## config.mk

```make
export PLATFORM = asap7
export DESIGN_NAME = vend_timer_scheduler
export DESIGN_NICKNAME = d
export VERILOG_FILES = /design/src/rtl/vend_pkg.sv /design/src/rtl/vend_rr_arbiter.sv /design/src/rtl/vend_timer_scheduler.sv
export SDC_FILE = /design/constraint.sdc
export NUM_CORES = 1
export LEC_CHECK = 0
export BUFFER_PORTS_ARGS = -buffer_cell BUFx3_ASAP7_75t_R
export CORE_MARGIN = 1
export CORE_UTILIZATION = 56
export CORNER = TC
export CTS_CLUSTER_DIAMETER = 25
export DETAILED_ROUTE_END_ITERATION = 6
export GPL_TIMING_DRIVEN = 1
export PLACE_DENSITY = 0.83
export SYNTH_ARGS = -nofsm -noshare
export SYNTH_HDL_FRONTEND = slang
export SYNTH_SLANG_ARGS = --single-unit
```

## constraint.sdc

```tcl
# times in ps, capacitances in fF
create_clock -name clk -period 390 [get_ports clk]
set_input_delay 39 -clock clk [delete_from_list [all_inputs] [get_ports clk]]
set_output_delay 39 -clock clk [all_outputs]
set_load 2 [all_outputs]
```

## src/rtl/vend_pkg.sv

```systemverilog
// -----------------------------------------------------------------------------
// vend_pkg
// Shared definitions for the vending controller timer/arbiter blocks.
//   - state_e          : timer scheduler FSM encoding (IDLE=0, RUN=1, DONE=2)
//   - DEF_TICKS_PER_SEC: default clk cycles per second (1 kHz system clock)
//   - DEF_SEC_W        : default width of a seconds count
//   - clog2()          : ceil(log2(value)), never less than 1, used to size
//                        requester IDs and the prescaler
// -----------------------------------------------------------------------------
package vend_pkg;

    localparam int DEF_TICKS_PER_SEC = 1000;
    localparam int DEF_SEC_W         = 8;

    typedef enum logic [1:0] {
        ST_IDLE = 2'd0,
        ST_RUN  = 2'd1,
        ST_DONE = 2'd2
    } state_e;

    // Minimum of 1 so a degenerate value still yields a legal vector width.
    function automatic int clog2(input int value);
        int width;
        width = 1;
        while ((1 << width) < value) begin
            width++;
        end
        return width;
    endfunction

endpackage

```

## src/rtl/vend_rr_arbiter.sv

```systemverilog
// -----------------------------------------------------------------------------
// vend_rr_arbiter
// Combinational one-hot round-robin pick. The search starts at ptr_i and wraps
// modulo N; the first asserted request wins.
//   req_i       in  N     request vector
//   ptr_i       in  ID_W  index searched first
//   grant_o     out N     one-hot winner (all zero when no request)
//   grant_idx_o out ID_W  index of the winner (0 when no request)
// -----------------------------------------------------------------------------
module vend_rr_arbiter
    import vend_pkg::*;
#(
    parameter  int N    = 4,
    localparam int ID_W = clog2(N)
) (
    input  logic [N-1:0]    req_i,
    input  logic [ID_W-1:0] ptr_i,
    output logic [N-1:0]    grant_o,
    output logic [ID_W-1:0] grant_idx_o
);

    logic            found;
    int              idx;
    logic [ID_W-1:0] sel;

    always_comb begin
        // NOTE: every output and temporary gets a default before the loop, so
        // no path through the block leaves a value held and no latch is inferred.
        grant_o     = '0;
        grant_idx_o = '0;
        found       = 1'b0;
        idx         = 0;
        sel         = '0;
        for (int i = 0; i < N; i++) begin
            idx = (int'(ptr_i) + i) % N;
            sel = ID_W'(idx);
            if (!found && req_i[sel]) begin
                found        = 1'b1;
                grant_o[sel] = 1'b1;
                grant_idx_o  = sel;
            end
        end
    end

endmodule

```

## src/rtl/vend_timer_scheduler.sv

```systemverilog
// -----------------------------------------------------------------------------
// vend_timer_scheduler
// One seconds-countdown timer shared round-robin among NUM_REQ requesters.
// A grant restarts the prescaler so the first second is always full length;
// on expiry the owner gets a one-cycle done pulse.
//   clk        in  1              system clock (1 kHz)
//   reset_n    in  1              asynchronous, active-low reset
//   req_valid  in  NUM_REQ        per-requester timer request
//   req_secs   in  NUM_REQ*SEC_W  packed durations, slice i for requester i
//   req_ready  out NUM_REQ        one-hot grant, combinational, IDLE only
//   cancel     in  NUM_REQ        per-requester abort (owner, RUN only)
//   done       out NUM_REQ        one-cycle one-hot expiry pulse to owner
//   busy       out 1              timer allocated (RUN or DONE)
//   owner      out ID_W           current owner index, 0 when idle
//   secs_left  out SEC_W          remaining whole seconds, 0 when idle
// -----------------------------------------------------------------------------
module vend_timer_scheduler
    import vend_pkg::*;
#(
    parameter  int NUM_REQ       = 4,
    parameter  int TICKS_PER_SEC = DEF_TICKS_PER_SEC,
    parameter  int SEC_W         = DEF_SEC_W,
    localparam int ID_W          = clog2(NUM_REQ)
) (
    input  logic                     clk,
    input  logic                     reset_n,
    input  logic [NUM_REQ-1:0]       req_valid,
    input  logic [NUM_REQ*SEC_W-1:0] req_secs,
    output logic [NUM_REQ-1:0]       req_ready,
    input  logic [NUM_REQ-1:0]       cancel,
    output logic [NUM_REQ-1:0]       done,
    output logic                     busy,
    output logic [ID_W-1:0]          owner,
    output logic [SEC_W-1:0]         secs_left
);

    localparam int              PS_W      = clog2(TICKS_PER_SEC);
    localparam logic [PS_W-1:0] PS_RELOAD = PS_W'(TICKS_PER_SEC - 1);
    localparam logic [ID_W-1:0] LAST_ID   = ID_W'(NUM_REQ - 1);

    state_e                 state_q;
    logic [ID_W-1:0]        rr_ptr_q;
    logic [ID_W-1:0]        rr_ptr_d;
    logic [PS_W-1:0]        presc_q;
    logic [SEC_W-1:0]       secs_left_q;
    logic [ID_W-1:0]        owner_q;
    logic                   busy_q;
    logic [NUM_REQ-1:0]     done_q;

    logic [NUM_REQ-1:0]     grant;
    logic [ID_W-1:0]        win_idx;
    logic [SEC_W-1:0]       win_secs;

    vend_rr_arbiter #(
        .N (NUM_REQ)
    ) u_arb (
        .req_i       (req_valid),
        .ptr_i       (rr_ptr_q),
        .grant_o     (grant),
        .grant_idx_o (win_idx)
    );

    assign win_secs = req_secs[win_idx*SEC_W +: SEC_W];
    assign rr_ptr_d = (win_idx == LAST_ID) ? '0 : win_idx + 1'b1;

    // No grant is advertised while reset is held, so every output is quiet
    // for the whole reset window.
    assign req_ready = (state_q == ST_IDLE && reset_n) ? grant : '0;

    always_ff @(posedge clk or negedge reset_n) begin
        if (!reset_n) begin
            state_q     <= ST_IDLE;
            rr_ptr_q    <= '0;
            presc_q     <= '0;
            secs_left_q <= '0;
            owner_q     <= '0;
            busy_q      <= 1'b0;
            done_q      <= '0;
        end else begin
            // NOTE: state is updated with non-blocking assignments so every
            // register here samples the pre-edge values of the others.
            done_q <= '0;
            unique case (state_q)
                ST_IDLE: begin
                    if (|grant) begin
                        owner_q     <= win_idx;
                        secs_left_q <= win_secs;
                        presc_q     <= PS_RELOAD;
                        rr_ptr_q    <= rr_ptr_d;
                        busy_q      <= 1'b1;
                        if (win_secs == '0) begin
                            state_q <= ST_DONE;
                            done_q  <= grant;
                        end else begin
                            state_q <= ST_RUN;
                        end
                    end
                end
                ST_RUN: begin
                    // Owner cancel beats a same-cycle expiry.
                    if (cancel[owner_q]) begin
                        state_q     <= ST_IDLE;
                        secs_left_q <= '0;
                        owner_q     <= '0;
                        presc_q     <= '0;
                        busy_q      <= 1'b0;
                    end else if (presc_q == '0) begin
                        presc_q <= PS_RELOAD;
                        // <= 1 rather than == 1 keeps secs_left from wrapping.
                        if (secs_left_q <= SEC_W'(1)) begin
                            state_q     <= ST_DONE;
                            secs_left_q <= '0;
                            done_q      <= NUM_REQ'(1) << owner_q;
                        end else begin
                            secs_left_q <= secs_left_q - 1'b1;
                        end
                    end else begin
                        presc_q <= presc_q - 1'b1;
                    end
                end
                ST_DONE: begin
                    state_q     <= ST_IDLE;
                    secs_left_q <= '0;
                    owner_q     <= '0;
                    presc_q     <= '0;
                    busy_q      <= 1'b0;
                end
                default: begin
                    state_q <= ST_IDLE;
                    busy_q  <= 1'b0;
                end
            endcase
        end
    end

    assign done      = done_q;
    assign busy      = busy_q;
    assign owner     = owner_q;
    assign secs_left = secs_left_q;

endmodule

```

# Word level (Yosys, flattened, before mapping)
# Index checks and enable logic that the tools add are counted.
[op_classes] n_addsub=6 order_cmp=10 eq_ne=7 shift=2 n_mux=58 bitwise=3 reduce_logical=22
[ops] op="$mux W4" count=10
[ops] op="$mux W8" count=4
[ops] op="$shiftx A32 B6 Y8" count=1
[ops] op="$mux W10" count=3
[ops] op="$pmux W10 S3" count=1
[ops] op="$mux W2" count=12
[ops] op="$pmux W8 S3" count=1
[ops] op="$lt A2 B3 Y1 const B" count=5
[ops] op="$mux W1" count=14
[ops] op="$or A4 B4 Y4" count=3
[ops] op="$bmux W1 S2" count=5
[ops] op="$logic_not A10 Y1" count=1
[ops] op="$sub A10 B1 Y10 const B" count=1
[ops] op="$reduce_and A3 Y1" count=3
[ops] op="$demux W1 S2" count=4
[ops] op="$ge A2 B1 Y1 const B" count=4
[ops] op="$le A8 B1 Y1 const B" count=1
[ops] op="$logic_and A1 B1 Y1" count=8
[ops] op="$logic_not A8 Y1" count=1
[ops] op="$pmux W4 S2" count=1
[ops] op="$sub A8 B1 Y8 const B" count=1
[ops] op="$ne A3 B3 Y1 const B" count=2
[ops] op="$pmux W2 S3" count=1
[ops] op="$reduce_and A2 Y1" count=3
[ops] op="other kinds (13)" count=18
[totals] reg_bits=29 out_inout_bits=19 word_cells=115

# Longest topological paths before layout
# Gate-level depths: netlist (run 1).
[depth] ltp_word=17 mapped_depth=9

# Modules after synthesis
# A second synthesis (run 1) with hierarchy kept.
[unflattened] hier_cells=263 hier_area_um2=36.056
[by_module_without_submodules] mod="vend_timer_scheduler" n_inst=1 cells_per_inst=231 area_each_um2=32.601 seq_area_each_um2=10.993
[by_module_without_submodules] mod="vend_rr_arbiter" n_inst=1 cells_per_inst=32 area_each_um2=3.455 seq_area_each_um2=0.000

# Worst setup path before layout (run 1)
# OpenSTA, ideal clock, no wires.
[synth_timing] path_type="reg-to-reg" start="register rr_ptr_q[1]" end="register done_q[0], in the netlist done[0]" arrival_ps=317.6 required_ps=369.2 setup_slack_ps=51.5 stages_incl_launch_ff=9 path_buffers=2 synth_period_minus_slack_ps=338.5 path_cell_list="DFFASRHQNx1 > OA211x2 > BUFx6f > OAI21x1 > BUFx6f > AO211x2 > AOI22x1 > AND5x1 > AO32x2"
[synth_between] elab_chain_len=17 word_cells_on_any_way=57
[synth_rtl] item="start, declared" line_no="vend_timer_scheduler.sv:42" rtl="logic [ID_W-1:0] rr_ptr_q;"
[synth_rtl] item="start signal, assigned" line_no="vend_timer_scheduler.sv:89" rtl="rr_ptr_q <= rr_ptr_d;"
[synth_rtl] item="branches (longest 15 deep; another with $add A2 B1 Y2)"
[synth_rtl] item="$mux W4 (*)" line_no="vend_timer_scheduler.sv:85" rtl="if (|grant) begin"
[synth_rtl] item="$pmux W4 S2 (*)" line_no="vend_timer_scheduler.sv:83" rtl="unique case (state_q)"
[synth_rtl] item="end signal, assigned" line_no="vend_timer_scheduler.sv:93" rtl="done_q <= grant;"
[synth_rtl] item="end signal, assigned" line_no="vend_timer_scheduler.sv:113" rtl="done_q <= NUM_REQ'(1) << owner_q;"
[synth_rtl] item="end, declared" line_no="vend_timer_scheduler.sv:48" rtl="logic [NUM_REQ-1:0] done_q;"
# Every way passes the cells marked *. The select of a mux whose other input is x is not followed.
# A chain may end at the register's enable or synchronous reset.

# Final worst setup path (run 1)
[layout_timing] start="register rr_ptr_q[1]" end="output req_ready[1]"
[layout_between] elab_chain_len=13 word_cells_on_any_way=48
[layout_rtl] item="branches (longest 11 deep; another with $lt A2 B3 Y1)"
[layout_rtl] item="$mux W4 (*)" line_no="vend_rr_arbiter.sv:37" rtl="if (!found && req_i[sel]) begin"
[layout_rtl] item="$mux W4 (*)" line_no="vend_timer_scheduler.sv:68" rtl="assign req_ready = (state_q == ST_IDLE && reset_n) ? grant : '0;"
[layout_rtl] item="end, declared" line_no="vend_timer_scheduler.sv:29" rtl="output logic [NUM_REQ-1:0] req_ready,"
# Marks and branches as above.

==> qor.log, run 1 <==
qor: clocking.post-cts-setup-buffers 0
qor: place.placed_cells 380
qor: drt.m2Wirelength 249 um
qor: power_and_ir_drop.peakVddDrop 0.00387 V
qor: clocking.htree_levels 2
qor: power_and_ir_drop.power.clock.fraction 9.8%
qor: setup_path.crit_path_cell_trace OA211x2, OAI21x1, BUFx3, AND4x2, BUFx3
qor: drt.wl_m3 389 um
qor: synth.synth_warnings 1
qor: clocking.post_cts_hold_buffer_count 1
qor: clocking.clock_latency 50 ps
qor: grt.grt-ovfl-total 0
qor: synth.synth_top_flop_cell DFFASRHQNx1_ASAP7_75t_R
qor: place.post-dp-hpwl 595 um
qor: setup_path.critPathSlowestCell DFFASRHQNx1_ASAP7_75t_R
qor: die.core 59.2 um^2
qor: setup_path.cp_data_required_time 351 ps
qor: setup_path.critical_path.top_delay_family flip-flops
qor: drt.wl_m4 78 um
qor: setup_path.cp-end-kind primary output
qor: drt.detailedRoute.firstPassIterationCount 3
qor: place.gpl.final_weighted_congestion 0.577
qor: drt.vias_per_cell 7.38
qor: job.drv.max_cap_violation_count 0
qor: timing.hold_viol 0
qor: timing.worst-slew-pin-transition 110 ps
qor: timing.setup_tns 0 ps
qor: setup_path.arrival 333 ps
qor: power_and_ir_drop.cell_internal_pwr 0.000408 W
qor: layout.area_delta_synth_final 24.1%
qor: layout.post_layout_nonfiller_instances 389
qor: clocking.cts_root_buf BUFx2_ASAP7_75t_R
qor: synth.yosys_register_bits 29
qor: power_and_ir_drop.p_sw 0.000322 W
qor: power_and_ir_drop.part_of_the_total_power_dissipated_in_sequential_elements 24.1%
qor: drt.ant_nets 0
qor: synth.netlist_top_cells_area DFFASRHQNx1_ASAP7_75t_R 32%, AO211x2_ASAP7_75t_R 12%, OA211x2_ASAP7_75t_R 6.4%
qor: synth.synth.lib_cells_used.distinct 35
qor: timing.final.min_clock_period 372 ps
qor: power_and_ir_drop.total_leakage_power 30.4 nW
qor: die.io_pins 61
qor: clocking.cts_inserted_buffers 5
qor: grt.grt_first_pass_wirelength 1240 um
qor: clocking.number_of_gates_given_a_new_drive_strength_after_cts 0
qor: clocking.clk_pin_slew_worst_paths 28 ps
qor: grt.grt_start_max_net_pins 34
qor: status.outcome completed
qor: power_and_ir_drop.switching_share 44.1%
qor: die.row_count 28
qor: grt.first_global_vias 2,682
qor: layout.insertedDiodeCount 0
qor: setup_path.cpMostUsedCell BUFx3_ASAP7_75t_R
qor: drt.drt_iter0_drc 84
qor: setup_path.biggest_fanout_along_the_worst_timing_path 18
qor: drt.detailroute.via_count 2,869
qor: die.fp.dieW 9.87 um
qor: timing.setup_repair_after_global_routing_missed_its_margin false
qor: place.dp_slack 38.9 ps
qor: die.die_y 9.87 um
qor: timing.worst_hold_slack 11.4 ps
qor: drt.wirelength 753 um
qor: power_and_ir_drop.report.power.total 0.000730 W
qor: synth.netlist.area_leader.share 31.7%
qor: drt.routedWlPerCell 1.94 um
qor: synth.mean_post_synth_cell_area 0.142 um^2
qor: synth.cell_count_after_synthesis 244
qor: grt.gr-usage-all-layers 9.63%
qor: clocking.numClockSinks 29
qor: timing.worst_clock_skew 4.05 ps
qor: layout.fin_nets 374
qor: synth.synth_top_area_cell DFFASRHQNx1_ASAP7_75t_R
qor: clocking.tritoncts built
qor: timing.report.final.slew_viol_count 0
qor: timing.fin_crit_sh 95.3%
qor: layout.filler_cells 322
qor: clocking.ctsLongestPathBuffers 2
qor: place.io_buffers 60
qor: timing.setup_ws 18.3 ps
qor: die.die-area 97.4 um^2
qor: synth.ys_seq_area_share 31.7%
qor: synth.synth.cell_area 34.7 um^2
qor: drt.drt_drc_violations_left 0
qor: setup_path.startpoint_type flip-flop
qor: setup_path.timing.setup.critical_path_class flip-flop to primary output
qor: power_and_ir_drop.share_comb_of_total_power 66.1%
qor: setup_path.critical-path-max-stage-delay 91 ps
qor: layout.drive_gt1_share 47.4%
qor: power_and_ir_drop.power_density 17,000 nW/um^2
qor: synth.synthArstFlopShare 100%
qor: setup_path.critical_path_buf_inv_count 2
qor: worst_hold_path.min-delay-path-class input port to asynchronous set/reset pin
qor: timing.setup_viol_count_final 0
qor: die.initial_core_util 58.6%
qor: timing.max_freq 2.69 GHz
qor: timing.slew_headroom 65.7%
-- layout by cell type (no fill, tap or decap), types with 5 or more instances in the layout --
cell type                netlist  final
AOI22x1_ASAP7_75t_R            8      8
BUFx3_ASAP7_75t_R              2     67
BUFx2_ASAP7_75t_R             10      6
AO211x2_ASAP7_75t_R           18     18
AND3x1_ASAP7_75t_R             9      9
AO32x1_ASAP7_75t_R            11     11
INVx1_ASAP7_75t_R             25     25
NAND2x1_ASAP7_75t_R            9      9
AOI21x1_ASAP7_75t_R            6      6
TIEHIx1_ASAP7_75t_R            1     29
OA21x2_ASAP7_75t_R             9      9
DFFASRHQNx1_ASAP7_75t_R       29     29
AO21x1_ASAP7_75t_R            19     19
AND2x2_ASAP7_75t_R            15     15
OA211x2_ASAP7_75t_R           19     19
OAI21x1_ASAP7_75t_R           10     10
NOR2x1_ASAP7_75t_R             5      5
-- synthesized netlist by cell type, types with 3 or more instances --
cell and n:
NOR2x1_ASAP7_75t_R 5, AO32x1_ASAP7_75t_R 11, BUFx6f_ASAP7_75t_R 3, AND3x1_ASAP7_75t_R 9
AND2x2_ASAP7_75t_R 15, OAI21x1_ASAP7_75t_R 10, AO21x1_ASAP7_75t_R 19, NAND2x1_ASAP7_75t_R 9
AOI21x1_ASAP7_75t_R 6, XNOR2x2_ASAP7_75t_R 3, AO211x2_ASAP7_75t_R 18, OR2x2_ASAP7_75t_R 3
OA211x2_ASAP7_75t_R 19, AND4x1_ASAP7_75t_R 4, AND5x1_ASAP7_75t_R 4, OA22x2_ASAP7_75t_R 3
AOI22x1_ASAP7_75t_R 8, OA21x2_ASAP7_75t_R 9, DFFASRHQNx1_ASAP7_75t_R 29, AND4x2_ASAP7_75t_R 3
BUFx2_ASAP7_75t_R 10, INVx1_ASAP7_75t_R 25
-- path summary, 6_finish.rpt --
check	from	endpoint	slack (ps)	depth (start not counted)
max reg2reg	rr_ptr_q[1]$_DFFE_PN0P_	done[2]$_DFF_PN0_	32	7
min reg2reg	secs_left[4]$_DFFE_PN0P_	secs_left[4]$_DFFE_PN0P_	64	1
min	reset_n	secs_left[7]$_DFFE_PN0P_	11	2
max in group asynchronous	reset_n	rr_ptr_q[1]$_DFFE_PN0P_	351	2
max	rr_ptr_q[1]$_DFFE_PN0P_	req_ready[1]	18	5
min in group clk	req_valid[0]	done[0]$_DFF_PN0_	32	4
-- stage by stage --
step,cell area [um^2],utilization [%]
after floorplan,35.9,-
after global placement,42.0,71.0
after detailed placement,42.0,71.0
after CTS,43.0,72.7
after global routing,43.0,72.7
final,43.0,72.7
-- power groups by stage --
stage | sequential, W | combinational [W] | clock, W
2_1_floorplan | 0.000170 | 0.000414 | 0
3_3_place_gp | 0.000178 | 0.000473 | 0
3_5_place_dp | 0.000179 | 0.000477 | 0
4_1_cts | 0.000176 | 0.000481 | 0.0000712
5_1_grt | 0.000179 | 0.000503 | 0.0000747
6_report | 0.000176 | 0.000483 | 0.0000714
-- registers in the layout, summed over array words and instances, names as in the netlist --
signal and count:
rr_ptr_q 2, presc_q 10, busy 1, secs_left 8
owner 2, state_q 2, done 4
-- routing by layer --
| layer | track usage (%) | vias to the layer above | share of wire, % |
|---|---|---|---|
| M2 | 21.2 | 1544 | 33 |
| M6 | 0 | 0 | 0 |
| M7 | 0 | - | 0 |
| M1 | - | 1068 | - |
| M3 | 19.4 | 214 | 52 |
| M4 | 3.06 | 43 | 10 |
| M5 | 3.32 | 0 | 4.8 |
-- final cells by class --
| class | instances | area, um^2 | area share, % |
|---|---|---|---|
| multi-input combinational | 173 | 21.1 | 49.1 |
| inverter | 26 | 1.15 | 2.68 |
| sequential | 29 | 11.0 | 25.5 |
| timing repair buffer | 68 | 5.93 | 13.8 |
| clock buffer | 8 | 0.919 | 2.13 |
| tie | 29 | 1.27 | 2.95 |
| tap | 56 | 1.63 | 3.79 |
-- cells by family after synthesis --
group | after synthesis | share of synthesized area, %
AOI/OAI and AO/OA | 110 | 42.6
xor gates and xnor gates | 5 | 2.31
buffers and inverters | 41 | 7.19
DFF | 29 | 31.7
other | 1 | 0.126
and+or+nand+nor | 58 | 16.1
-- worst reg2reg max path, delay by kind of cell, from the launching register on --
family | cells | stage delay [ps]
compound gates | 5 | 167
buf+inv | 1 | 41
flops | 1 | 90
simple gates | 1 | 44
No activity file was read; power rests on OpenSTA's default activity.
==> run 2: changes to the inputs <==
Settings changed: CORE_UTILIZATION 56 to 50, PLACE_DENSITY 0.83 to 0.76.
==> run 2 against run 1 <==
  * Worst setup slack worse by 6.1 ps
  * Clock-buffer cell count fell by 3
  * Fmax is 1.6% lower
  * Critical path type unchanged
  * Sequential power about the same
  * Sequential cell count unchanged
  * Highest routed layer unchanged
  * Critical path depth unchanged
  * Clock skew increased by 2.1 ps
  * Routed wire length decreased by 3.6%
  * Hold slack worse by 5.1 ps
  * Core utilization decreased by 8.4 points
  * Die area rose by 9.5%
  * Final cell count up 1.5%
==> qor.log, run 2 (same netlist as run 1, synthesis figures left out) <==
qor: worst_hold_path.min-delay-path-class input port to asynchronous set/reset pin
qor: drt.drt_iter0_drc 115 [+37%]
qor: place.io_buffers 60 [unchanged]
qor: timing.final.min_clock_period 378 ps [+6.11 ps]
qor: setup_path.reg2reg_to done[0]$_DFF_PN0_
qor: layout.largest_register_ff_count 10 [unchanged]
qor: power_and_ir_drop.power_density 16,600 nW/um^2 [-2.4%]
qor: timing.report.final.slew_viol_count 0 [unchanged]
qor: setup_path.rrSetupSlack 32 ps [about the same]
qor: clocking.clock_latency 54 ps [+4 ps]
qor: timing.hold_viol 0 [unchanged]
qor: grt.grt_start_max_net_pins 34 [unchanged]
qor: die.initial_core_util 51.8% [-6.8 points]
qor: setup_path.startpoint_type flip-flop
qor: clocking.cts_root_buf BUFx2_ASAP7_75t_R
qor: drt.detailedRoute.firstPassIterationCount 4 [+1]
qor: setup_path.number_of_cell_instances_on_the_worst_register_to_register_path 8 [+1]
qor: layout.fin_nets 376 [+0.53%]
qor: timing.max_freq 2.65 GHz [-1.6%]
qor: layout.drive_gt1_share 47.8% [+0.31 points]
qor: status.outcome completed
qor: die.die-area 107 um^2 [+9.5%]
qor: setup_path.cp-end-kind primary output
qor: power_and_ir_drop.total_leakage_power 30.2 nW [-0.84%]
qor: setup_path.arrival 339 ps [+6 ps]
qor: setup_path.cpMostUsedCell BUFx3_ASAP7_75t_R
qor: clocking.cts_inserted_buffers 5 [unchanged]
qor: timing.worst_hold_slack 6.36 ps [-5.06 ps]
qor: timing.worst_clock_skew 6.17 ps [+2.12 ps]
qor: setup_path.timing.setup.critical_path_class flip-flop to primary output
qor: clocking.tritoncts built
qor: power_and_ir_drop.peakVddDrop 0.00365 V [-5.7%]
qor: clocking.numClockSinks 29 [unchanged]
qor: timing.setup_tns 0 ps [unchanged]
qor: timing.setup_repair_after_global_routing_missed_its_margin false
qor: setup_path.critPathSlowestCell DFFASRHQNx1_ASAP7_75t_R
qor: layout.insertedDiodeCount 0 [unchanged]
qor: die.fp.dieW 10.3 um [+4.7%]
qor: grt.grt_first_pass_wirelength 1220 um [-1.8%]
qor: clocking.clk_pin_slew_worst_paths 37 ps [+8 ps]
qor: setup_path.r2r_start rr_ptr_q[1]$_DFFE_PN0P_
qor: timing.slew_headroom 66.3% [+0.58 points]
qor: layout.most-common-layout-cells 69 x BUFx3_ASAP7_75t_R, 29 x DFFASRHQNx1_ASAP7_75t_R, 29 x TIEHIx1_ASAP7_75t_R
qor: timing.worst-slew-pin-transition 108 ps [-1.85 ps]
qor: drt.vias_per_cell 7.06 [-4.3%]
qor: clocking.ctsLongestPathBuffers 2 [unchanged]
qor: grt.grt-ovfl-total 0 [unchanged]
qor: grt.gr-usage-all-layers 8.56% [-1.1 points]
qor: setup_path.biggest_fanout_along_the_worst_timing_path 18 [unchanged]
qor: grt.first_global_vias 2,600 [-3.1%]
qor: die.io_pins 61 [unchanged]
qor: setup_path.critical-path-max-stage-delay 88 ps [-2 ps]
qor: drt.routedWlPerCell 1.84 um [-5.1%]
qor: timing.setup_viol_count_final 0 [unchanged]
qor: clocking.htree_levels 2 [unchanged]
qor: layout.post_layout_nonfiller_instances 395 [+1.5%]
qor: clocking.number_of_gates_given_a_new_drive_strength_after_cts 0 [unchanged]
qor: place.post-dp-hpwl 572 um [-3.9%]
qor: drt.detailroute.via_count 2,789 [-2.8%]
qor: layout.mostFrequentLayoutCell BUFx3_ASAP7_75t_R
qor: layout.reg_with_most_ffs presc_q
qor: die.die_y 10.3 um [+4.7%]
qor: job.drv.max_cap_violation_count 0 [unchanged]
qor: setup_path.cp_data_required_time 351 ps [about the same]
qor: layout.finish.instance_area 43.0 um^2 [unchanged]
qor: drt.wirelength 726 um [-3.6%]
qor: layout.area_delta_synth_final 24.1% [unchanged]
qor: place.placed_cells 385 [+1.3%]
qor: die.core 66.9 um^2 [+13%]
qor: timing.fin_crit_sh 96.9% [+1.6 points]
qor: drt.drt_drc_violations_left 0 [unchanged]
qor: drt.ant_nets 0 [unchanged]
qor: die.row_count 30 [+7.1%]
qor: place.gpl.final_weighted_congestion 0.516 [-11%]
qor: place.placed_area 42.3 um^2 [+0.49%]
qor: setup_path.crit_path_cell_trace OA211x2, OAI21x1, BUFx3, AND4x2, BUFx3
run 2: changes by cell type in the layout (fill, tap and decap cells not counted), sizes merged:
cell / change
INV: +3
BUF: -1
run 2: worst max-delay path: cells and delay by family, from the launching register on:
| family | cells | cell delay (ps) |
|---|---|---|
| buf+inv | 2 | 62 |
| simple gates | 1 | 41 |
| flops | 1 | 88 |
| compound gates | 2 | 84 |
run 2: through the flow:
step                      setup WS, ps  util, %  power (W)
after CTS                         11.0     64.2   0.000710
final                             12.2     64.3   0.000713
after detailed placement          37.7     63.1   0.000657
after global routing              1.15     64.3   0.000740
after floorplan                   51.5        -   0.000584
after global placement            39.2     63.1   0.000654
run 2: metal layers:
layer | global-route usage, % | wire length, um | vias to the layer above | share of wire, %
M7 | 0 | 0 | - | 0
M1 | - | - | 1072 | -
M5 | 3.86 | 37 | 0 | 5.1
M3 | 16.9 | 361 | 177 | 50
M4 | 2.77 | 69 | 42 | 9.5
M2 | 18.3 | 257 | 1498 | 35
M6 | 0 | 0 | 0 | 0
run 2: worst max path at each step:
stage | from | endpoint | slack (ps)
global route | rr_ptr_q[1]$_DFFE_PN0P_ | req_ready[1] | 1
global placement | rr_ptr_q[1]$_DFFE_PN0P_ | done[2]$_DFF_PN0_ | 39
detailed placement | rr_ptr_q[1]$_DFFE_PN0P_ | done[2]$_DFF_PN0_ | 38
CTS | rr_ptr_q[1]$_DFFE_PN0P_ | req_ready[1] | 11
floorplan | rr_ptr_q[1]$_DFFE_PN0P_ | done[0]$_DFF_PN0_ | 52
finish | rr_ptr_q[1]$_DFFE_PN0P_ | req_ready[1] | 12
run 2: timing repair:
| action | in CTS | in global routing |
|---|---|---|
| endpoints found under the setup margin | 0 | 1 |
| setup buffers | 0 | 1 |
| hold buffers | 1 | 0 |
| endpoints found under the hold margin | 29 | 0 |
run 2: layout make-up:
cell class	instances	area, um^2
clock buffer	5	0.365
tie	29	1.27
multi-input combinational	173	21.1
clock inverter	3	0.262
fill	386	23.9
inverter	26	1.15
tap	60	1.75
sequential	29	11.0
timing repair buffer	70	6.11
run 2: where the power goes:
| part | total [W] | switching [W] | internal (W) |
|---|---|---|---|
| sequential | 0.000178 | 0.0000458 | 0.000132 |
| clock | 0.0000539 | 0.0000369 | 0.0000170 |
| combinational | 0.000481 | 0.000241 | 0.000239 |
==> run 3: changes to the inputs <==
Settings changed: BUFFER_PORTS_ARGS -buffer_cell BUFx3_ASAP7_75t_R to -buffer_cell BUFx2_ASAP7_75t_R.
==> run 3 against run 2 <==
  * Routed wire length down 1.5%
  * Critical endpoint unchanged
  * Clock-buffer cell count did not move
  * Global-route usage shrank 0.18 points
==> qor.log, run 3 (same netlist as run 1, synthesis figures left out) <==
qor: status.outcome completed
qor: layout.filler_cells 373 [-3.4%]
qor: layout.layout_utilization 63.0% [-1.4 points]
qor: clocking.ctsLongestPathBuffers 2 [unchanged]
qor: clocking.tritoncts built
qor: drt.detailedRoute.firstPassIterationCount 4 [unchanged]
qor: setup_path.critical_path_buf_inv_count 3 [+1]
qor: timing.slew_headroom 65.8% [-0.47 points]
qor: setup_path.startpoint_type flip-flop
qor: die.row_count 30 [unchanged]
qor: setup_path.r2r_start presc_q[2]$_DFFE_PN0P_
qor: die.fp.dieW 10.3 um [unchanged]
qor: worst_hold_path.min-delay-path-class input port to asynchronous set/reset pin
qor: timing.max_freq 2.70 GHz [+1.8%]
qor: layout.most-common-layout-cells 66 x BUFx2_ASAP7_75t_R, 29 x DFFASRHQNx1_ASAP7_75t_R, 29 x TIEHIx1_ASAP7_75t_R
qor: drt.drt_drc_violations_left 0 [unchanged]
qor: place.gpl.final_weighted_congestion 0.532 [+3.1%]
qor: timing.worst-slew-pin-transition 109 ps [+1.50 ps]
qor: drt.detailroute.via_count 2,768 [-0.75%]
qor: setup_path.critical_path.top_delay_family buffers and inverters
qor: layout.largest_register_ff_count 10 [unchanged]
qor: clocking.clock_latency 53 ps [about the same]
qor: timing.final.min_clock_period 371 ps [-6.84 ps]
qor: layout.area_delta_synth_final 21.5%
qor: clocking.cts_inserted_buffers 5 [unchanged]
qor: timing.fin_crit_sh 95.1% [-1.8 points]
qor: timing.setup_repair_after_global_routing_missed_its_margin false
qor: setup_path.cp-end-kind primary output
qor: place.post-dp-hpwl 581 um [+1.5%]
qor: power_and_ir_drop.total_leakage_power 27.8 nW [-8.0%]
qor: setup_path.biggest_fanout_along_the_worst_timing_path 18 [unchanged]
qor: clocking.number_of_gates_given_a_new_drive_strength_after_cts 0 [unchanged]
qor: setup_path.critical-path-max-stage-delay 67 ps [-21 ps]
qor: clocking.clk_pin_slew_worst_paths 35 ps [-2 ps]
qor: place.placed_area 41.3 um^2 [-2.3%]
qor: timing.setup_tns 0 ps [unchanged]
qor: grt.gr-usage-all-layers 8.39% [-0.18 points]
qor: layout.reg_with_most_ffs presc_q
qor: die.io_pins 61 [unchanged]
qor: setup_path.crit_path_cell_trace BUFx6f, OA211x2, OAI21x1, BUFx3, AND4x2, BUFx2
qor: timing.worst_clock_skew 5.78 ps [-0.385 ps]
qor: layout.post_layout_nonfiller_instances 394 [-0.25%]
qor: layout.insertedDiodeCount 0 [unchanged]
qor: layout.finish.instance_area 42.1 um^2 [-2.1%]
qor: timing.hold_viol 0 [unchanged]
qor: layout.fin_nets 375 [-0.27%]
qor: drt.vias_per_cell 7.03 [-0.50%]
qor: setup_path.timing.setup.critical_path_class flip-flop to primary output
qor: job.drv.max_cap_violation_count 0 [unchanged]
qor: power_and_ir_drop.power_density 16,700 nW/um^2 [+0.76%]
qor: setup_path.critPathSlowestCell DFFASRHQNx1_ASAP7_75t_R
qor: place.io_buffers 60 [unchanged]
qor: grt.grt_first_pass_wirelength 1200 um [-1.5%]
qor: die.die-area 107 um^2 [unchanged]
qor: drt.drt_iter0_drc 53 [-54%]
qor: layout.drive_gt1_share 47.6% [-0.16 points]
qor: place.placed_cells 384 [-0.26%]
qor: setup_path.arrival 332 ps [-7 ps]
qor: setup_path.crit_start rr_ptr_q[1]$_DFFE_PN0P_
qor: die.core 66.9 um^2 [unchanged]
qor: timing.report.final.slew_viol_count 0 [unchanged]
qor: layout.mostFrequentLayoutCell BUFx2_ASAP7_75t_R
qor: timing.setup_viol_count_final 0 [unchanged]
qor: drt.wirelength 715 um [-1.5%]
qor: clocking.cts_root_buf BUFx2_ASAP7_75t_R
qor: grt.grt-ovfl-total 0 [unchanged]
qor: drt.ant_nets 0 [unchanged]
qor: grt.grt_start_max_net_pins 20 [-41%]
qor: die.die_y 10.3 um [unchanged]
qor: setup_path.cp_data_required_time 351 ps [about the same]
qor: timing.worst_hold_slack 5.08 ps [-1.28 ps]
qor: clocking.numClockSinks 29 [unchanged]
qor: die.initial_core_util 51.8% [unchanged]
qor: clocking.htree_levels 2 [unchanged]
qor: power_and_ir_drop.peakVddDrop 0.00357 V [-2.2%]
qor: grt.first_global_vias 2,651 [+2.0%]
qor: drt.routedWlPerCell 1.81 um [-1.3%]
run 3: path summary, 6_finish.rpt:
check                      cells past startpoint                  endpoint  slack, ps
min                                            2    presc_q[8]$_DFFE_PN0P_          5
max                                            6              req_ready[1]         19
min reg2reg                                    1  secs_left[4]$_DFFE_PN0P_         66
max reg2reg                                    7  secs_left[7]$_DFFE_PN0P_         39
max in group asynchronous                      3    presc_q[6]$_DFFE_PN0P_        308
min in group clk                               4         done[0]$_DFF_PN0_         35
run 3: power by group:
group,switching [W],total (W),internal [W],leakage (nW)
Combinational,0.000240,0.000470,0.000230,22.4
Sequential,0.0000473,0.000179,0.000132,4.75
Clock,0.0000363,0.0000533,0.0000170,0.648
run 3: metrics by stage:
| step | total power, W | worst slack (ps) |
|---|---|---|
| after CTS | 0.000697 | 11.2 |
| after floorplan | 0.000584 | 51.5 |
| after global placement | 0.000641 | 40.4 |
| after detailed placement | 0.000646 | 38.3 |
| after global routing | 0.000730 | 9.37 |
| final | 0.000703 | 19.0 |
run 3: cell type report:
class / instances / area, um^2 / area share, %
flip-flops and latches: 29 / 11.0 / 26.1
well taps: 60 / 1.75 / 4.15
tie cells: 29 / 1.27 / 3.01
clock inverters: 3 / 0.262 / 0.623
repair buffers: 69 / 5.21 / 12.4
inverters: 26 / 1.15 / 2.73
multi-input cells: 173 / 21.1 / 50.2
clock buffers: 5 / 0.365 / 0.865
run 3: timing repair:
item,in CTS,in global routing
setup buffers,0,1
setup endpoints to repair,0,1
hold buffers,1,0
hold endpoints to repair,14,0
run 3: per-layer routing:
metal  wire length (um)  vias to the layer above  share of wire [%]  track usage [%]
M2                  253                     1475                 35             17.7
M4                   68                       43                9.5             3.11
M1                    -                     1070                  -                -
M6                    0                        0                  0                0
M7                    0                        -                  0                0
M5                   40                        0                5.6             3.54
M3                  353                      180                 49             16.6
run 3: worst register-to-register path, stage by stage, from the launching register on:
cell	delay, ps
DFFASRHQNx1_ASAP7_75t_R	77
AND5x1_ASAP7_75t_R	58
AND4x1_ASAP7_75t_R	55
NAND3x1_ASAP7_75t_R	19
NAND2x1_ASAP7_75t_R	29
AND2x2_ASAP7_75t_R	42
AND4x2_ASAP7_75t_R	39
AO21x1_ASAP7_75t_R	17
